## src/rtl/display_pkg.sv

```systemverilog
// rtl/display_pkg.sv - shared scan states, pin constants and digit segment patterns
package display_pkg;

    typedef enum logic {
        S_ONES = 1'b0,
        S_TENS = 1'b1
    } scan_state_t;

    localparam logic [6:0] SEG_BLANK = 7'h7F;
    localparam logic [1:0] AN_OFF    = 2'b11;
    localparam logic [1:0] AN_ONES   = 2'b10;
    localparam logic [1:0] AN_TENS   = 2'b01;

    // Active-low {g,f,e,d,c,b,a} patterns for digits 0..9
    localparam logic [0:9][6:0] SEG_DIGITS = '{
        7'b1000000, 7'b1111001, 7'b0100100, 7'b0110000, 7'b0011001,
        7'b0010010, 7'b0000010, 7'b1111000, 7'b0000000, 7'b0010000
    };

endpackage

```

## src/rtl/seg7_decoder.sv

```systemverilog
// rtl/seg7_decoder.sv - combinational BCD digit to active-low seven-segment pattern
module seg7_decoder
    import display_pkg::*;
(
    input  logic [3:0] digit,
    output logic [6:0] seg
);

    // Codes 10..15 are not digits and show nothing
    always_comb begin
        seg = SEG_BLANK;
        case (digit)
            4'd0:    seg = SEG_DIGITS[0];
            4'd1:    seg = SEG_DIGITS[1];
            4'd2:    seg = SEG_DIGITS[2];
            4'd3:    seg = SEG_DIGITS[3];
            4'd4:    seg = SEG_DIGITS[4];
            4'd5:    seg = SEG_DIGITS[5];
            4'd6:    seg = SEG_DIGITS[6];
            4'd7:    seg = SEG_DIGITS[7];
            4'd8:    seg = SEG_DIGITS[8];
            4'd9:    seg = SEG_DIGITS[9];
            default: seg = SEG_BLANK;
        endcase
    end

endmodule

```

## src/rtl/count_seg_display.sv

```systemverilog
// rtl/count_seg_display.sv - two-digit multiplexed display of a 4-bit count with wrap flash
module count_seg_display
    import display_pkg::*;
#(
    parameter int REFRESH_DIV = 50000,
    parameter int WRAP_FLASH  = 4
) (
    input  logic       clk,
    input  logic       reset,
    input  logic [3:0] count,
    output logic [6:0] seg,
    output logic [1:0] an,
    output logic       dp
);

    localparam int              DIV_W    = (REFRESH_DIV > 2) ? $clog2(REFRESH_DIV) : 1;
    localparam logic [DIV_W-1:0] DIV_LAST = DIV_W'(REFRESH_DIV - 1);
    localparam logic [3:0]      FLASH_LOAD = 4'(WRAP_FLASH);

    logic [3:0]       count_q;
    logic [DIV_W-1:0] div_cnt;
    scan_state_t      state;
    logic [3:0]       ones_l;
    logic             tens_l;
    logic [3:0]       flash_cnt;

    logic             tick;
    logic             boundary;
    logic             wrap;
    logic [3:0]       digit_sel;
    logic [6:0]       dec_seg;

    assign tick     = (div_cnt == DIV_LAST);
    assign boundary = tick && (state == S_TENS);
    assign wrap     = (count_q == 4'hF) && (count == 4'h0);

    // The tens slot can only ever show a 1, so the decoder is shared between slots
    assign digit_sel = (state == S_ONES) ? ones_l : 4'd1;

    seg7_decoder u_dec (
        .digit (digit_sel),
        .seg   (dec_seg)
    );

    // Input sample, prescaler, scan FSM, frame-aligned digit latch, flash timer and pin register
    always_ff @(posedge clk) begin
        if (reset) begin
            count_q   <= 4'd0;
            div_cnt   <= '0;
            state     <= S_ONES;
            ones_l    <= 4'd0;
            tens_l    <= 1'b0;
            flash_cnt <= 4'd0;
            seg       <= SEG_BLANK;
            an        <= AN_OFF;
            dp        <= 1'b1;
        end else begin
            count_q <= count;
            div_cnt <= tick ? '0 : div_cnt + 1'b1;

            if (tick) begin
                state <= (state == S_ONES) ? S_TENS : S_ONES;
            end

            // Digits only change between frames so a frame never mixes two values
            if (boundary) begin
                if (count_q >= 4'd10) begin
                    tens_l <= 1'b1;
                    ones_l <= count_q - 4'd10;
                end else begin
                    tens_l <= 1'b0;
                    ones_l <= count_q;
                end
            end

            // A wrap always (re)starts the flash, even on a frame boundary
            if (wrap) begin
                flash_cnt <= FLASH_LOAD;
            end else if (boundary && (flash_cnt != 4'd0)) begin
                flash_cnt <= flash_cnt - 4'd1;
            end

            case (state)
                S_ONES: begin
                    an  <= AN_ONES;
                    seg <= dec_seg;
                    dp  <= (flash_cnt == 4'd0);
                end
                S_TENS: begin
                    if (tens_l) begin
                        an  <= AN_TENS;
                        seg <= dec_seg;
                    end else begin
                        an  <= AN_OFF;
                        seg <= SEG_BLANK;
                    end
                    dp <= 1'b1;
                end
                default: begin
                    an  <= AN_OFF;
                    seg <= SEG_BLANK;
                    dp  <= 1'b1;
                end
            endcase
        end
    end

endmodule

```

## config.mk

```make
export PLATFORM = ihp-sg13g2
export DESIGN_NAME = count_seg_display
export DESIGN_NICKNAME = d
export VERILOG_FILES = /design/src/rtl/display_pkg.sv /design/src/rtl/seg7_decoder.sv /design/src/rtl/count_seg_display.sv
export SDC_FILE = /design/constraint.sdc
export NUM_CORES = 1
export LEC_CHECK = 0
export CAP_MARGIN = 40
export CORE_ASPECT_RATIO = 1.2
export CORE_UTILIZATION = 61
export DETAILED_ROUTE_END_ITERATION = 10
export DONT_BUFFER_PORTS = 1
export GPL_TIMING_DRIVEN = 0
export PLACE_DENSITY = 0.91
export SYNTH_ARGS = -nofsm -noshare
export SYNTH_HDL_FRONTEND = slang
export SYNTH_SLANG_ARGS = --single-unit
```

## constraint.sdc

```tcl
create_clock -name clk -period 2.1 [get_ports clk]
set_clock_uncertainty 0.15 [all_clocks]
set_input_delay 0.21 -clock clk [delete_from_list [all_inputs] [get_ports clk]]
set_output_delay 0.21 -clock clk [all_outputs]
set_load 0.02 [all_outputs]
```

# After elaboration in Yosys (flattened, before gate mapping)
# Memory sizes are Yosys's and may differ from the RTL's.
# Cells that the tools add are included.
word_totals:
  inputBits: 6
  out_inout_bits: 10
  romBits: 112
  reg_bits: 40
  n_memories: 1
  elab_cells: 38
op_classes:
  reduce_logical: 9
  bitwise: 1
  order_cmp: 1
  muxes: 11
  n_eq_ne: 2
  addsub: 3
memory_table:
  columns: ["name", "words", "word_bits", "read_ports", "rd_clocked_by_memory_dff", "wr", "line_no", "text"]
  rows:
  - ["(name not given)", 16, 7, 1, 0, 0, "seg7_decoder.sv:12", "case (digit)"]
ops:
  columns: ["operator", "count"]
  rows:
  - ["adder 16 x 1 -> 16 bit (second input constant)", 1]
  - ["equality test 16 bit (second input constant)", 1]
  - ["one-hot mux 7 bit (2 select lines)", 1]
  - ["zero test 4 bit", 2]
  - ["two-way mux 4 bit", 2]
  - ["two-way mux 7 bit", 1]
  - ["two-way mux 3 bit", 2]
  - ["equality test 4 bit (second input constant)", 1]
  - [">= comparator 4 bit (second input constant)", 1]
  - ["one-hot mux 2 bit (2 select lines)", 1]
  - ["nonzero test 4 bit", 1]
  - ["OR reduction 2 bit", 2]
  - ["subtractor 4 x 1 -> 4 bit (second input constant)", 1]
  - ["subtractor 4 bit (second input constant)", 1]
  - ["logical AND 1 bit", 3]
  - ["two-way mux 1 bit", 2]
  - ["two-way mux 2 bit", 1]
  - ["one-hot mux 1 bit (2 select lines)", 1]
  - ["nonzero test 2 bit", 1]
  - ["NOT 1 bit", 1]

# Longest topological paths before layout
# Gate-level depths: netlist (run 1).
depth:
  ltp_word: 5
  ltp_mapped: 6
  mapped_depth_nobuf: 5

# By module
# From an unflattened synthesis (run 1), not the netlist that was laid out.
unflattened:
  cells_unflattened: 195
  hier_area_um2: 3438.3
by_module_without_submodules:
  columns: ["module", "n_inst", "seq_area_each_um2", "area_each_um2", "cells_each"]
  rows:
  - ["count_seg_display", 1, 1959.6, 3236.9, 172]
  - ["seg7_decoder", 1, 0.0, 201.4, 23]

# Worst setup path after synthesis (run 1)
# OpenSTA, ideal clock, no wires.
synth_path:
  path_type: "register to register"
  from: "reg div_cnt[0]"
  to: "reg flash_cnt[0]"
  required_ps: 1828
  arrival_time_ps: 1187
  stages_incl_launch_ff: 7
  period_less_slack_ps: 1458
  setup_slack_ps: 642
  path_cell_list: "dfrbpq_1 nand4_1 nor4_2 nand4_1 buf_4 or3_1 a21oi_2"
synth_between:
  elab_chain_len: 3
synth_rtl:
  columns: ["element", "line_no", "text"]
  rows:
  - ["from (decl)", "count_seg_display.sv:21", "logic [DIV_W-1:0] div_cnt;"]
  - ["from (signal assigned)", "count_seg_display.sv:59", "div_cnt <= tick ? '0 : div_cnt + 1'b1;"]
  - ["equality test 16 bit", "count_seg_display.sv:33", "assign tick = (div_cnt == DIV_LAST);"]
  - ["logical AND 1 bit", "count_seg_display.sv:34", "assign boundary = tick && (state == S_TENS);"]
  - ["logical AND 1 bit", "count_seg_display.sv:79", "end else if (boundary && (flash_cnt != 4'd0)) begin"]
  - ["to (signal assigned)", "count_seg_display.sv:80", "flash_cnt <= flash_cnt - 4'd1;"]
  - ["to (decl)", "count_seg_display.sv:25", "logic [3:0] flash_cnt;"]
# Every way passes these cells.
# A chain may end at the register's enable or synchronous reset.

# Worst setup path in the final report (run 1)
layout_path:
  from: "reg div_cnt[0]"
  to: "reg flash_cnt[2]"
layout_between:
  elab_chain_len: 4
layout_rtl:
  columns: ["element", "line_no"]
  rows:
  - ["equality test 16 bit", "count_seg_display.sv:33"]
  - ["logical AND 1 bit", "count_seg_display.sv:34"]
  - ["logical AND 1 bit", "count_seg_display.sv:79"]
  - ["nonzero test 2 bit (no source line)", null]
# Every way passes these cells.

==> results_dict.tcl, run 1 <==
set metrics [dict create \
    cp_num_cells 7 \
    fin_crit_ps 1900 \
    hold_end "flash_cnt[2]$_SDFFE_PP0P_" \
    place_area_um2 3740 \
    rsz0062_at_grt "false" \
    first_pass_iters 4 \
    drc_errors 0 \
    cts_setup_buffers 0 \
    cts_max_level 3 \
    power.density_nw_per_um2 351 \
    die_area_um2 12000 \
    place.gp.congestion 0.436 \
    irDropWorstVdd_uv 2530 \
    routed-wl-metal4_um 278 \
    path_cells "nand4_1 -> nor4_2 -> nand4_1 -> buf_4 -> buf_1 -> o21ai_1 -> a21oi_1" \
    max-cap-violations 0 \
    cts_root_buf "buf_4" \
    synth_top_area_share 0.576 \
    fmaxAchievable_mhz 527 \
    critPathRequiredTime_ps 2050 \
    synth_area_um2 3400 \
    slowest_stage "nand4_1" \
    cts_buffer_depth 2 \
    hold_viol 0 \
    p_total_mw 1.39 \
    tns_ps 0 \
    synth_area_per_cell_um2 17.9 \
    crit_buf_inv 2 \
    ys_top_cells_by_count "dfrbpq_1, nor2_1, nand2_1" \
    r2r-start "div_cnt[0]$_SDFF_PP0_" \
    grt_max_degree 9 \
    reg2reg_depth 7 \
    cts_buffers 9 \
    cts.sinks 40 \
    ys_types 31 \
    syn-instance-count 190 \
    rows 21 \
    critPathCaptureType "register" \
    drv_fanout 0 \
    path_clk_slew_ps 40 \
    wl_metal3_mm 1.65 \
    yosysTopAreaCell "dfrbpq_1" \
    diodes 0 \
    worstReg2RegEnd "flash_cnt[2]$_SDFFE_PP0P_" \
    tapCellCount 0 \
    port_buffers 0 \
    core_um2 5370 \
    grt_pass1_wl_mm 7.88 \
    grtUsageTotal 0.0598 \
    worstHoldPathType "input pin to register" \
    timing.hold.worst.start "count[1]" \
    setup_violations 0 \
    drtAntennaViolNets 0 \
    die_w_um 103 \
    wire_per_inst_um 18.6 \
    drtIter0Drc 93 \
    routed_wl_mm 4.68 \
    synth.most_common_cell "dfrbpq_1" \
    p_leak_nw 108 \
    die_h_um 117 \
    whs_ps 44.7 \
    path_common_cell "nand4_1" \
    clk_latency_ps 220 \
    vias_per_cell 5.44 \
    layout-drive-gt1-share 0.0677 \
    crit_family "simple AND/OR/NAND/NOR gates" \
    vias 1366 \
    critPathKind "register to register" \
    antenna_found_initial 0 \
    first_global_vias 1353 \
    holdPathStages 3 \
    seq_area_frac_synth 0.576 \
    crit_fanout 8 \
    critical-path-max-stage-delay_ps 350 \
    dp_hpwl_mm 3.52 \
    maxSlewViolCount 0 \
    startpoint_type "register" \
    ys_seq_elements 40 \
    cts_tree "done" \
    fin_nets 259 \
    areaGrowthSynthToFinish_pct 16.3 \
    initial_core_util 0.633 \
    worst_pin_slew_ps 360 \
    ys.flop_type "dfrbpq_1" \
    max_slew_margin 0.856 \
    wl_metal2_mm 2.76 \
    synth.top_cells.by_area "dfrbpq_1, nor2_1, xor2_1" \
    crit_path_start "div_cnt[0]$_SDFF_PP0_" \
    reg2reg_slack_ps 200 \
    yosysWarnings 1 \
    fin_area_um2 3950 \
    cp.arrival_ps 1840 \
    globalRoute.totalOverflow 0 \
    fin_crit_sh 0.903 \
    status "finished, final reports clean" \
    pin_count 16 \
]
## repair_timing
item,in CTS,in global routing
endpoints found under the hold margin,6,0
resized for setup,0,0
hold buffers,5,0
## registers in the layout, indices dropped and copies added, names as in the netlist
register	flops
an	2
dp	1
count_q	4
state	1
flash_cnt	4
div_cnt	16
seg	7
ones_l	4
tens_l	1
## placed cells by master (no fill, tap or decap)
master | netlist | routed
xnor2_1 | 8 | 8
mux2_2 | 1 | 1
and2_1 | 3 | 3
or3_1 | 1 | 1
nand2_1 | 12 | 12
nand3b_1 | 2 | 2
nand4_1 | 7 | 7
a21oi_2 | 1 | 1
nor2b_1 | 7 | 7
nor3_1 | 9 | 9
buf_4 | 1 | 10
nor4_1 | 1 | 1
and3_1 | 1 | 1
a21oi_1 | 10 | 10
nand3_1 | 4 | 4
nand2b_1 | 10 | 10
tiehi | 1 | 40
buf_1 | 7 | 15
dfrbpq_1 | 40 | 40
a221oi_1 | 1 | 1
or4_2 | 1 | 1
xor2_1 | 9 | 9
o21ai_1 | 10 | 10
dlygate4sd3_1 | 0 | 5
nor2_1 | 26 | 26
buf_2 | 1 | 1
or2_1 | 6 | 6
inv_1 | 6 | 6
nor4_2 | 1 | 1
or3_2 | 1 | 1
nor2_2 | 1 | 1
mux2_1 | 1 | 1
## routing by layer
| metal | global-route usage | share of wire | vias up |
|---|---|---|---|
| Metal1 | - | - | 746 |
| Metal2 | 0.176 | 0.59 | 571 |
| Metal3 | 0.0746 | 0.35 | 49 |
| Metal4 | 0.00322 | 0.059 | 0 |
| Metal5 | 0 | 0 | - |
## kinds of logic (layout without fill, tap and decap cells)
family,after synthesis,after routing,share of synthesized area
AND/OR/NAND/NOR,93,93,0.244
buffers and inverters,15,37,0.0315
multiplexers,2,2,0.0112
AO/OA/AOI/OAI,22,22,0.0619
flip-flops,40,40,0.576
other,1,40,0.00213
XOR/XNOR,17,17,0.0726
## power by group
group | internal, mW | total [mW] | switching (mW)
Clock | 0.157 | 0.310 | 0.153
Combinational | 0.0149 | 0.0361 | 0.0211
Sequential | 1.03 | 1.04 | 0.0110
Total | 1.20 | 1.39 | 0.185
## worst min-delay path, cell delays in order
cell	delay [ps]
nor4_1	40
a21oi_1	60
a21oi_1	60
## worst max path at each step
stage                                endpoint  slack (ps)
floorplan           flash_cnt[0]$_SDFFE_PP0P_         640
global placement    flash_cnt[0]$_SDFFE_PP0P_         390
detailed placement     ones_l[1]$_SDFFE_PP0P_         220
CTS                 flash_cnt[2]$_SDFFE_PP0P_         190
global route        flash_cnt[2]$_SDFFE_PP0P_          40
finish              flash_cnt[2]$_SDFFE_PP0P_         200
## metrics by stage
stage,worst slack [ps],cells,util
final,204,251,0.736
after global routing,41.6,251,0.736
after CTS,188,251,0.736
after detailed placement,217,237,0.696
after global placement,386,229,0.686
after floorplan,642,229,-
## final cells by class
cell class	instances	area, um2
fill	232	1420
timing repair buffer	13	140
clock buffer	9	131
sequential	40	1960
buffer	9	74.4
tie	40	290
inverter	6	32.7
multi-input combinational	134	1330
(Power assumes the default switching activity.)
==> run 2: changes to the inputs <==
--- a/config.mk
+++ b/config.mk
@@ -5,12 +5,13 @@
 export SDC_FILE = /design/constraint.sdc
 export NUM_CORES = 1
 export LEC_CHECK = 0
+export ABC_AREA = 1
 export CAP_MARGIN = 40
 export CORE_ASPECT_RATIO = 1.2
 export CORE_UTILIZATION = 61
 export DETAILED_ROUTE_END_ITERATION = 10
 export DONT_BUFFER_PORTS = 1
-export GPL_TIMING_DRIVEN = 0
+export GPL_TIMING_DRIVEN = 1
 export PLACE_DENSITY = 0.91
 export SYNTH_ARGS = -nofsm -noshare
 export SYNTH_HDL_FRONTEND = slang
==> run 2 against run 1 <==
Global-route usage is essentially flat. Via count grew 5.0%. Largest cell class unchanged. Non-clock buffer count shrank 14. Critical endpoint is now div_cnt[15]$_SDFF_PP0_. Synthesized cell count grew 11%. Power shrank 0.39%. Critical path type unchanged. Die area shrank 0.73%. Combinational power is essentially flat.
==> results_dict.tcl, run 2 <==
set metrics [dict create \
    fmaxAchievable_mhz 597 \
    areaGrowthSynthToFinish_pct 15.2 \
    setup_violations 0 \
    drc_errors 0 \
    startpoint_type "register" \
    cts_max_level 3 \
    irDropWorstVdd_uv 2090 \
    p_leak_nw 108 \
    synth.most_common_cell "dfrbpq_1" \
    r2r-start "div_cnt[0]$_SDFF_PP0_" \
    die_w_um 103 \
    initial_core_util 0.631 \
    fin_crit_sh 0.797 \
    antenna_found_initial 0 \
    power.density_nw_per_um2 357 \
    largest_register_ffs 16 \
    synth.top_cells.by_area "dfrbpq_1, nor2_1, inv_1" \
    worstReg2RegEnd "div_cnt[15]$_SDFF_PP0_" \
    critPathRequiredTime_ps 2050 \
    crit_path_start "div_cnt[0]$_SDFF_PP0_" \
    layout-drive-gt1-share 0.0606 \
    max-cap-violations 0 \
    rows 21 \
    first_pass_iters 4 \
    critPathKind "register to register" \
    grtUsageTotal 0.0595 \
    diodes 0 \
    die_area_um2 12000 \
    wire_per_inst_um 17.0 \
    cts_buffer_depth 2 \
    globalRoute.totalOverflow 0 \
    maxSlewViolCount 0 \
    wl_metal2_mm 2.51 \
    vias_per_cell 5.43 \
    reg.largest.list "div_cnt: 16 flops, seg: 7 flops" \
    wl_metal3_mm 1.87 \
    worstHoldPathType "input pin to register" \
    tapCellCount 0 \
    clk_latency_ps 220 \
    syn-instance-count 210 \
    critPathCapture "div_cnt[15]$_SDFF_PP0_" \
    cts_setup_buffers 0 \
    reg2reg_slack_ps 430 \
    yosysWarnings 1 \
    crit_buf_inv 0 \
    drv_fanout 0 \
    die_h_um 116 \
    fin_nets 272 \
    max_slew_margin 0.877 \
    critical-path-max-stage-delay_ps 210 \
    synth_top_area_share 0.583 \
    fin_crit_ps 1670 \
    first_global_vias 1423 \
    seq_area_frac_synth 0.583 \
    ys_types 23 \
    drtIter0Drc 91 \
    status "finished, final reports clean" \
    place.gp.congestion 0.486 \
    synth_area_um2 3360 \
    hold_viol 0 \
    final_util 0.727 \
    yosysTopAreaCell "dfrbpq_1" \
    dp_hpwl_mm 3.30 \
    path_common_cell "nor3_2" \
    cts_buffers 9 \
    synth_area_per_cell_um2 16.0 \
    vias 1434 \
    tns_ps 0 \
    slowest_stage "dfrbpq_1" \
    cts_tree "done" \
    cp_num_cells 9 \
    grt_pass1_wl_mm 7.80 \
    critPathCaptureType "register" \
    drtAntennaViolNets 0 \
    port_buffers 0 \
    reg2reg_depth 9 \
    mostFrequentLayoutCells "dfrbpq_1, tiehi, inv_1" \
    core_um2 5330 \
    crit_fanout 7 \
    max_flop_register "div_cnt" \
    routed_wl_mm 4.49 \
    ys.flop_type "dfrbpq_1" \
    path_cells "nand2_2 -> nor3_2 -> nand4_1 -> nor3_2 -> nand3_1 -> nor3_2 -> nand2_2 -> nand2b_2 -> nor2b_2" \
    grt_max_degree 9 \
    routed-wl-metal4_um 108 \
    path_clk_slew_ps 40 \
    cts.sinks 40 \
    ys_seq_elements 40 \
    ys_top_cells_by_count "dfrbpq_1, inv_1, nor2_1, nand2_1, nor3_1" \
    cp.arrival_ps 1630 \
    rsz0062_at_grt "false" \
    crit_family "simple AND/OR/NAND/NOR gates" \
    pin_count 16 \
    cts_root_buf "buf_4" \
    worst_pin_slew_ps 309 \
]
==> run 2: layout make-up <==
type	instances	area (um2)
clock buffer	9	131
multi-input combinational	135	1210
sequential	40	1960
inverter	32	174
timing repair buffer	8	112
fill	239	1460
tie	40	290
==> run 2: per-stage QoR <==
stage / std cells / power [mW] / worst slack, ps / hold WS, ps / instance area [um2]
final: 264 / 1.38 / 426 / 76.1 / 3880
after global routing: 264 / 1.43 / 251 / 85.7 / 3880
after CTS: 264 / 1.39 / 434 / 73.8 / 3880
after detailed placement: 249 / 1.08 / 448 / 118 / 3650
after global placement: 249 / 1.08 / 541 / 118 / 3650
after floorplan: 249 / 1.07 / 642 / 108 / 3650
==> run 2: metal layers <==
layer | GRT usage | part of all wire
Metal5 | 0 | 0
Metal4 | 0 | 0.024
Metal3 | 0.0875 | 0.42
Metal2 | 0.160 | 0.56
==> run 2: worst min-delay path: stages <==
cell and delay [ps]:
nor4_1 30, and2_1 70, a21oi_1 40, a21oi_1 60
==> run 2: how the worst min path moves through the flow <==
stage | startpoint | endpoint | depth (start not counted)
global route | count[3] | flash_cnt[2]$_SDFFE_PP0P_ | 4
CTS | count[3] | flash_cnt[2]$_SDFFE_PP0P_ | 4
detailed placement | reset | count_q[2]$_SDFF_PP0_ | 1
global placement | div_cnt[0]$_SDFF_PP0_ | div_cnt[0]$_SDFF_PP0_ | 1
finish | count[3] | flash_cnt[2]$_SDFFE_PP0P_ | 4
floorplan | div_cnt[0]$_SDFF_PP0_ | div_cnt[0]$_SDFF_PP0_ | 1
==> run 2: logic make-up (layout without fill, tap and decap cells) <==
group | Yosys count | count (layout) | share of synthesized area
AO/OA/AOI/OAI | 28 | 28 | 0.0760
other | 1 | 40 | 0.00216
buffers and inverters | 34 | 49 | 0.0561
AND/OR/NAND/NOR | 106 | 106 | 0.278
multiplexers | 1 | 1 | 0.00539
flip-flops | 40 | 40 | 0.583
==> run 2: where the power goes <==
group          switching [mW]  internal, mW  total [mW]
registers             0.00860          1.03        1.04
clock network           0.151         0.157       0.308
logic                  0.0225        0.0135      0.0360
==> run 2: timing repair <==
| item | 4_1_cts | 5_1_grt |
|---|---|---|
| gates resized for setup | 0 | 0 |
| hold buffers | 6 | 0 |
| hold endpoints to repair | 8 | 0 |
==> run 3: changes to the inputs <==
--- a/config.mk
+++ b/config.mk
@@ -8,11 +8,11 @@
 export ABC_AREA = 1
 export CAP_MARGIN = 40
 export CORE_ASPECT_RATIO = 1.2
-export CORE_UTILIZATION = 61
+export CORE_UTILIZATION = 55
 export DETAILED_ROUTE_END_ITERATION = 10
 export DONT_BUFFER_PORTS = 1
 export GPL_TIMING_DRIVEN = 1
-export PLACE_DENSITY = 0.91
+export PLACE_DENSITY = 0.87
 export SYNTH_ARGS = -nofsm -noshare
 export SYNTH_HDL_FRONTEND = slang
 export SYNTH_SLANG_ARGS = --single-unit
==> constraint.sdc (replaced) <==
create_clock -name clk -period 1.4 [get_ports clk]
set_clock_uncertainty 0.15 [all_clocks]
set_input_delay 0.14 -clock clk [delete_from_list [all_inputs] [get_ports clk]]
set_output_delay 0.14 -clock clk [all_outputs]
set_load 0.02 [all_outputs]
==> run 3 against run 2 <==
Combinational power up 60%. Critical path depth unchanged. Die area up 7.3%. Non-clock buffer count up 18. Final cell count up 9.5%. Hold slack worse by 63 ps. First-iteration DRC count up 9.9%. Clock power up 76%. Fmax up 22%. Critical endpoint unchanged. Largest power group unchanged.
==> results_dict.tcl, run 3 (synthesis gave the netlist of run 2 again) <==
set metrics [dict create \
    status "finished, final reports clean" \
    largest_register_ffs 16 \
    maxSlewViolCount 0 \
    wire_per_inst_um 17.8 \
    core_um2 5910 \
    initial_core_util 0.569 \
    die_area_um2 12800 \
    drtAntennaViolNets 0 \
    power.density_nw_per_um2 522 \
    crit_buf_inv 1 \
    port_buffers 0 \
    grt_max_degree 10 \
    vias 1532 \
    globalRoute.totalOverflow 0 \
    slowest_stage "dfrbpq_1" \
    fmaxAchievable_mhz 731 \
    crit_fanout 4 \
    final_cell_count_no_fill 289 \
    die_w_um 106 \
    crit_family "simple AND/OR/NAND/NOR gates" \
    place.gp.congestion 0.489 \
    grtUsageTotal 0.0565 \
    drc_errors 0 \
    drtIter0Drc 100 \
    first_global_vias 1408 \
    cts_buffers 9 \
    cts_max_level 3 \
    tapCellCount 0 \
    dp_hpwl_mm 3.47 \
    mostFrequentLayoutCells "tiehi, dfrbpq_1, nor2_1" \
    startpoint_type "register" \
    place_inst 255 \
    fin_crit_ps 1370 \
    p_leak_nw 129 \
    vias_per_cell 5.30 \
    setup_violations 0 \
    fin_nets 290 \
    critPathRequiredTime_ps 1360 \
    hold_viol 0 \
    rows 22 \
    clk_latency_ps 220 \
    critPathCaptureType "register" \
    max_slew_margin 0.903 \
    first_pass_iters 4 \
    antenna_found_initial 0 \
    drv_fanout 0 \
    tns_ps 0 \
    max-cap-violations 0 \
    path_clk_slew_ps 40 \
    irDropWorstVdd_uv 2850 \
    diodes 0 \
    path_cells "inv_2 -> nor3_2 -> nand4_1 -> nor3_2 -> nand3_1 -> nor3_2 -> nand2_2 -> nand2b_2 -> nor2b_2" \
    areaGrowthSynthToFinish_pct 22.9 \
    critPathKind "register to register" \
    reg.largest.list "div_cnt: 16 flops, seg: 7 flops" \
    pin_count 16 \
    grt_pass1_wl_mm 7.86 \
    max_flop_register "div_cnt" \
    cp.arrival_ps 1320 \
    final_common_cell "tiehi" \
    path_common_cell "nor3_2" \
    worstHoldPathType "input pin to register" \
    critical-path-max-stage-delay_ps 200 \
    routed_wl_mm 5.15 \
    cts_tree "done" \
    fin_crit_sh 0.977 \
    rsz0062_at_grt "true" \
    die_h_um 121 \
    cts.sinks 40 \
    cts_buffer_depth 2 \
    layout-drive-gt1-share 0.128 \
    worst_pin_slew_ps 244 \
    cts_root_buf "buf_4" \
]
run 3: changes by cell type in the layout (fill, tap and decap cells not counted), sizes merged:
cell         before  now
buf              11   37
dlygate4sd3       6    5
run 3: layout make-up:
type | instances | area [um2]
Clock buffer | 16 | 181
Fill cell | 282 | 1770
Inverter | 32 | 185
Multi-Input combinational cell | 135 | 1250
Sequential cell | 40 | 1970
Tie cell | 40 | 290
Timing Repair Buffer | 26 | 259
run 3: path summary, 6_finish.rpt:
kind | slack, ps | cells past startpoint | start | to
hold reg to reg | 120 | 1 | div_cnt[0]$_SDFF_PP0_ | div_cnt[0]$_SDFF_PP0_
setup / recovery | 30 | 9 | div_cnt[2]$_SDFF_PP0_ | div_cnt[15]$_SDFF_PP0_
hold / removal | 10 | 4 | count[3] | flash_cnt[2]$_SDFFE_PP0P_
setup reg to reg | 30 | 9 | div_cnt[2]$_SDFF_PP0_ | div_cnt[15]$_SDFF_PP0_
run 3: repair_timing:
item,CTS,global route
endpoints found under the setup margin,4,22
setup buffers,0,12
hold buffers,5,0
hold endpoints to repair,18,0
pin swaps,0,7
resized for setup,1,23
run 3: power breakdown:
| group | total (mW) | switching (mW) | internal, mW |
|---|---|---|---|
| Sequential | 1.56 | 0.0131 | 1.55 |
| Clock | 0.542 | 0.250 | 0.291 |
| Combinational | 0.0575 | 0.0343 | 0.0232 |
run 3: worst min-delay path: stages:
cell and delay [ps]:
nor4_1 30, and2_1 80, a21oi_1 50, a21oi_1 60
run 3: through the flow:
stage / cell area [um2] / hold WS, ps / power (mW) / utilization / worst slack (ps)
after floorplan: 3650 / 80.1 / 1.61 / - / -51.6
after global placement: 3690 / 47.8 / 1.61 / 0.625 / 41.2
after detailed placement: 3690 / 48.3 / 1.62 / 0.625 / 4.23
after CTS: 3960 / 6.26 / 2.17 / 0.670 / 28.5
after global routing: 4140 / 9.25 / 2.23 / 0.700 / -88.7
final: 4140 / 12.7 / 2.16 / 0.700 / 32.5
run 3: per-layer routing:
layer,wire (um),up-vias,GRT usage,share of wire
Metal4,181,2,0,0.035
Metal5,5,-,0,0.00097
Metal2,2990,647,0.158,0.58
Metal3,1970,46,0.0776,0.38
Metal1,-,837,-,-
